### src/rtl/weight_skew_buffer.sv
// weight_skew_buffer
//   Weight staging buffer for the systolic array's column inputs. There is one
//   independent weight memory per column, and the host loads it through a
//   write port. A tile-read command streams a contiguous, wrapping address
//   window out of every memory. Column j lags column 0 by j cycles, which
//   gives the diagonal skew. Array back-pressure (stall) freezes the whole
//   read pipeline.
//
//   Optional feature: define WBUF_ZERO_PAD_EN to force o_data[j] to zero
//   whenever o_valid[j] is low. Without it, o_data holds its last value.
//
//   Ports
//     clk      rising-edge clock
//     rst      synchronous active-high reset (memories are not cleared)
//     wr_en    host write strobe
//     wr_col   target column memory
//     wr_addr  write address
//     wr_data  write word
//     start    tile-read command pulse
//     rd_base  first read address, sampled with start
//     rd_len   words per column, sampled with start (saturates to DEPTH)
//     stall    freeze request from the array
//     busy     tile in progress
//     done     single-cycle tile-complete pulse
//     o_valid  per-column word valid
//     o_data   per-column weight word
module weight_skew_buffer #(
   parameter int SYS_COLS   = 4,
   parameter int W_BITWIDTH = 8,
   parameter int DEPTH      = 64,
   localparam int AW        = $clog2(DEPTH),
   localparam int LW        = $clog2(DEPTH + 1),
   localparam int CW        = (SYS_COLS > 1) ? $clog2(SYS_COLS) : 1
) (
   input  logic                                 clk,
   input  logic                                 rst,
   input  logic                                 wr_en,
   input  logic [CW-1:0]                        wr_col,
   input  logic [AW-1:0]                        wr_addr,
   input  logic [W_BITWIDTH-1:0]                wr_data,
   input  logic                                 start,
   input  logic [AW-1:0]                        rd_base,
   input  logic [LW-1:0]                        rd_len,
   input  logic                                 stall,
   output logic                                 busy,
   output logic                                 done,
   output logic [SYS_COLS-1:0]                  o_valid,
   output logic [SYS_COLS-1:0][W_BITWIDTH-1:0]  o_data
);

   localparam int SH = (SYS_COLS > 1) ? SYS_COLS - 1 : 1;

   typedef enum logic [1:0] {IDLE, RUN, DRAIN} state_t;

   state_t                 state, state_nx;
   logic [AW-1:0]          base_q;
   logic [LW-1:0]          len_q;
   logic [LW-1:0]          cnt_q;
   logic [SYS_COLS-1:0]    vld_p1;
   logic [SYS_COLS-1:0]    en_col;
   logic [AW-1:0]          addr_col [SYS_COLS];
   logic [AW-1:0]          addr_sh  [SH];
   logic [W_BITWIDTH-1:0]  mem      [SYS_COLS][DEPTH];
   logic [W_BITWIDTH-1:0]  data_p1  [SYS_COLS];
   logic                   done_q;
   logic                   accept, last_rd, fin;

   function automatic logic [LW-1:0] sat_len(input logic [LW-1:0] len);
      return (len > LW'(DEPTH)) ? LW'(DEPTH) : len;
   endfunction

   assign accept  = (state == IDLE) && start && (rd_len != '0);
   assign last_rd = (state == RUN) && !stall && ((cnt_q + LW'(1)) == len_q);
   // The final word of the last column sits in its output register and no
   // further enable is coming behind it.
   assign fin     = (state == DRAIN) && !stall && vld_p1[SYS_COLS-1] &&
                    !en_col[SYS_COLS-1];

   always_ff @(posedge clk) begin
      if (rst) state <= IDLE;
      else     state <= state_nx;
   end

   always_comb begin
      state_nx = state;
      case (state)
         IDLE:    if (accept)  state_nx = RUN;
         RUN:     if (last_rd) state_nx = DRAIN;
         DRAIN:   if (fin)     state_nx = IDLE;
         default:              state_nx = IDLE;
      endcase
   end

   // Column j reuses column 0's enable and address delayed by j registers.
   // The valid register of column j-1 is exactly column 0's enable delayed
   // j cycles, so the valid chain doubles as the enable skew chain.
   always_comb begin
      en_col      = '0;
      en_col[0]   = (state == RUN);
      addr_col[0] = base_q + cnt_q[AW-1:0];
      for (int j = 1; j < SYS_COLS; j++) begin
         en_col[j]   = vld_p1[j-1];
         addr_col[j] = addr_sh[j-1];
      end
   end

   // Host write port; the memories have no reset.
   always_ff @(posedge clk) begin
      for (int j = 0; j < SYS_COLS; j++) begin
         if (wr_en && (wr_col == CW'(j))) mem[j][wr_addr] <= wr_data;
      end
   end

   // ---- stage p0 -> p1: memory read registers and skew chain ----
   always_ff @(posedge clk) begin
      if (rst) begin
         base_q <= '0;
         len_q  <= '0;
         cnt_q  <= '0;
         vld_p1 <= '0;
         done_q <= 1'b0;
         for (int j = 0; j < SH; j++)       addr_sh[j] <= '0;
         for (int j = 0; j < SYS_COLS; j++) data_p1[j] <= '0;
      end else begin
         done_q <= fin;
         if (accept) begin
            base_q <= rd_base;
            len_q  <= sat_len(rd_len);
            cnt_q  <= '0;
         end else if ((state == RUN) && !stall) begin
            cnt_q  <= cnt_q + LW'(1);
         end
         if (!stall) begin
            vld_p1 <= en_col;
            for (int j = 0; j < SYS_COLS - 1; j++) addr_sh[j] <= addr_col[j];
            // Read-first: a same-edge host write lands after this read.
            for (int j = 0; j < SYS_COLS; j++) begin
               if (en_col[j]) data_p1[j] <= mem[j][addr_col[j]];
            end
         end
      end
   end

   assign busy    = (state != IDLE);
   assign done    = done_q;
   assign o_valid = vld_p1 & ~{SYS_COLS{stall}};

   always_comb begin
      for (int j = 0; j < SYS_COLS; j++) begin
`ifdef WBUF_ZERO_PAD_EN
         o_data[j] = o_valid[j] ? data_p1[j] : '0;
`else
         o_data[j] = data_p1[j];
`endif
      end
   end

endmodule

### config.mk
export PLATFORM = ihp-sg13g2
export DESIGN_NAME = weight_skew_buffer
export DESIGN_NICKNAME = d
export VERILOG_FILES = /design/src/rtl/weight_skew_buffer.sv
export SDC_FILE = /design/constraint.sdc
export NUM_CORES = 2
export LEC_CHECK = 0
export CORE_MARGIN = 20
export CORE_UTILIZATION = 45
export DETAILED_ROUTE_END_ITERATION = 8
export DONT_BUFFER_PORTS = 1
export SKIP_CTS_REPAIR_TIMING = 1
export SYNTH_ARGS = -nofsm -noshare
export SYNTH_HDL_FRONTEND = slang
export SYNTH_SLANG_ARGS = --single-unit
### constraint.sdc
create_clock -name clk -period 1.6 [get_ports clk]
set_clock_uncertainty 0.05 [all_clocks]
set_input_delay 0.16 -clock clk [delete_from_list [all_inputs] [get_ports clk]]
set_output_delay 0.16 -clock clk [all_outputs]
set_load 0.005 [all_outputs]
==> results_dict.tcl <==
set metrics [dict create \
    crit_arrival_ps 2050 \
    worstMarginPinSlew_ps 858 \
    leakagePower_uw 13.2 \
    start_util 0.455 \
    crit_family "buffers and inverters" \
    pre_cts_ws_ps -550 \
    core_area_um2 412000 \
    synth-seq-cells 2125 \
    critPathBufInv 5 \
    cp_slowest_stage_delay_ps 440 \
    r2r-end "data_p1[0][0]" \
    nets 9343 \
    min_period_over_period 1.09 \
    viasPerCell 6.38 \
    status "finished, violations left" \
    hp-class "primary input to register" \
    drive_above_1_share 0.129 \
    synth_top_area_frac 0.556 \
    syn_area_um2 187000 \
    worst_setup_path_start_kind "primary input" \
    root_buffer "buf_16" \
    fin_hold_ws_ps -125 \
    cts_tree "built" \
    r2r_cells 9 \
    io_pins 72 \
    fin_ws_ps -146 \
    wl_metal4_um 7290 \
    rsz0062_at_grt "true" \
    path_class "primary input to register" \
    fin_util 0.559 \
    area_delta_synth_final_pct 23.0 \
    grt_overflow_total 0 \
    clockBufferDepth 4 \
    ys_warn_count 1 \
    dieWidth_um 685 \
    reg2reg_from "cnt_q[1]" \
    required_ps 1900 \
    synth_area_per_cell_um2 28.3 \
    endpoint_kind "register" \
    combPwrFrac 0.054 \
    power_density_nw_per_um2 588 \
    cap_viol_max_count 0 \
    fp.dieArea_um2 469000 \
    first_iter_violations 2822 \
    multi_input_area_um2 75600 \
    max_freq_mhz 573 \
    cts_sinks 2125 \
    place_hpwl_um 265000 \
    rows 169 \
    io_buffers 0 \
    place.gp.congestion 0.477 \
    internal-power_uw 115000 \
    slew_headroom 0.658 \
    seq_area_um2 104000 \
    p_sw_uw 20900 \
    swShare 0.155 \
    cp_slowest_cell "dlygate4sd3_1" \
    seq_power_share 0.564 \
    ys_top_cells_by_area "dfrbpq_1 56%, mux2_1 20%, mux4_1 17%, buf_2 1.8%, buf_1 1.5%" \
    ys_seq_area_frac 0.556 \
    insertion_delay_ps 470 \
    fillers 19600 \
    metal3_length_um 177000 \
    drt.antenna.violating_nets 0 \
    fin_crit_ps 1750 \
    wirelength_um 388000 \
    synth_cell_types 35 \
    r2r_slack_ps -130 \
    syn_inst 6611 \
    htreeDepth 6 \
    hold_violations 157 \
    die_height_um 685 \
    finalSetupViolCount 30 \
    endpoint "mem[3][351]" \
    crit_path_start "wr_en" \
    antenna_found_initial 10 \
    cp_num_cells 8 \
    drc_errors 0 \
    crit_chain "dlygate4sd3_1 > nand3_1 > buf_1 > buf_1 > nor3_1 > buf_2 > mux2_1 > dlygate4sd3_1" \
    ir_drop_mv 12.2 \
    numCtsBuffers 348 \
    drv_slew 0 \
    grt_pass1_vias 64500 \
    vias 59600 \
    wl_per_cell_um 41.5 \
    taps 0 \
    cp_max_fo 8 \
    violations "hold timing, fanout limit, setup timing" \
    power.share.clock 0.382 \
    clk_pin_slew_ps 20 \
    wl_metal2_um 203000 \
    drt_first_pass_iters 5 \
    grt_pass1_wl_um 547000 \
    grt_max_degree 257 \
    track_usage 0.101 \
    synth_ff_type "dfrbpq_1" \
    yosysTopAreaCell "dfrbpq_1" \
    drv_fanout 17 \
]
[area by class of cell]
type | instances | area share
Multi-Input combinational cell | 3620 | 0.328
Inverter | 8 | 0.000268
Tie cell | 2125 | 0.0670
Timing Repair Buffer | 1081 | 0.0767
Antenna cell | 1 | 0.0000236
Clock buffer | 383 | 0.0754
Sequential cell | 2125 | 0.452
Clock inverter | 2 | 0.0000473
[cells in the final DEF, fill, tap and decap left out, types with 12 or more instances in the layout]
cell type,instances
tiehi,2125
dlygate4sd3_1,86
nor3_2,12
buf_2,201
nand3_1,19
nor2_2,15
or2_1,28
xnor2_1,12
a21oi_1,55
mux4_1,813
buf_16,466
mux2_2,13
mux2_1,2073
nand2b_1,40
dfrbpq_1,2117
or3_1,24
nand2_2,20
a21oi_2,23
buf_4,151
nand2_1,119
buf_1,291
o21ai_1,29
nor3_1,93
buf_8,269
nor2_1,161
nor2b_1,16
[worst register-to-register path: stages, from the launching register on]
cell and delay (ps):
dfrbpq_2 190, xor2_1 130, buf_8 140, buf_2 140, buf_2 140, mux4_1 240, mux4_1 230, mux4_1 230
nor2_2 70, nor4_2 40
[synth_stat cells, types with 29 or more instances]
master / n
a21oi_1: 78
dfrbpq_1: 2125
nand2b_1: 43
nor3_1: 94
nand2_1: 137
nor2_1: 171
o21ai_1: 29
or2_1: 34
mux4_1: 813
buf_2: 374
buf_4: 74
mux2_1: 2086
buf_1: 393
[layer usage]
layer,GRT usage,share of wire,vias to the layer above
Metal4,0.00147,0.019,101
Metal3,0.172,0.46,809
Metal5,0,0.0021,-
Metal1,-,-,30400
Metal2,0.236,0.52,28300
[how the worst min path moves through the flow]
stage	depth (start not counted)	endpoint	startpoint
finish	1	mem[2][505]	wr_data[1]
CTS	1	data_p1[1][5]	rst
detailed placement	2	vld_p1[3]	vld_p1[3]
global placement	2	vld_p1[3]	vld_p1[3]
global route	1	mem[2][0]	wr_data[0]
floorplan	2	base_q[0]	rd_base[0]
[power by group through the flow]
stage / Clock (uW) / Combinational (uW) / Sequential [uW]
after floorplan: 0 / 5500 / 76500
after global placement: 0 / 6260 / 76800
after detailed placement: 0 / 6330 / 76900
after CTS: 52000 / 6370 / 76300
after global routing: 54000 / 7760 / 76500
final: 51800 / 7280 / 76400
[registers in the layout, indices dropped and copies added (netlist names)]
name	flops
addr_sh	18
base_q	6
cnt_q	7
data_p1	32
done	1
len_q	7
mem	2048
state	2
vld_p1	4
[through the flow]
step | std cells | power [uW] | area, um^2 | TNS, ps
floorplan | 8735 | 82000 | 203000 | 0
global placement | 8789 | 83100 | 208000 | -35360
detailed placement | 8793 | 83200 | 208000 | -42350
CTS | 9178 | 135000 | 226000 | -5660
global route | 9344 | 138000 | 230000 | -81200
finish | 9345 | 135000 | 230000 | -1950
[cells by family (layout without fill, tap and decap cells)]
group                  after synthesis  in the layout  share of synthesized area
AO/OA/AOI/OAI                      110            110                    0.00537
XOR/XNOR                            20             20                    0.00155
flip-flops                        2125           2125                      0.556
buffers and inverters              865           1474                     0.0419
multiplexers                      2899           2899                      0.368
AND/OR/NAND/NOR                    591            591                     0.0275
other                                1           2126                  0.0000388
(Power assumes the default switching activity.)
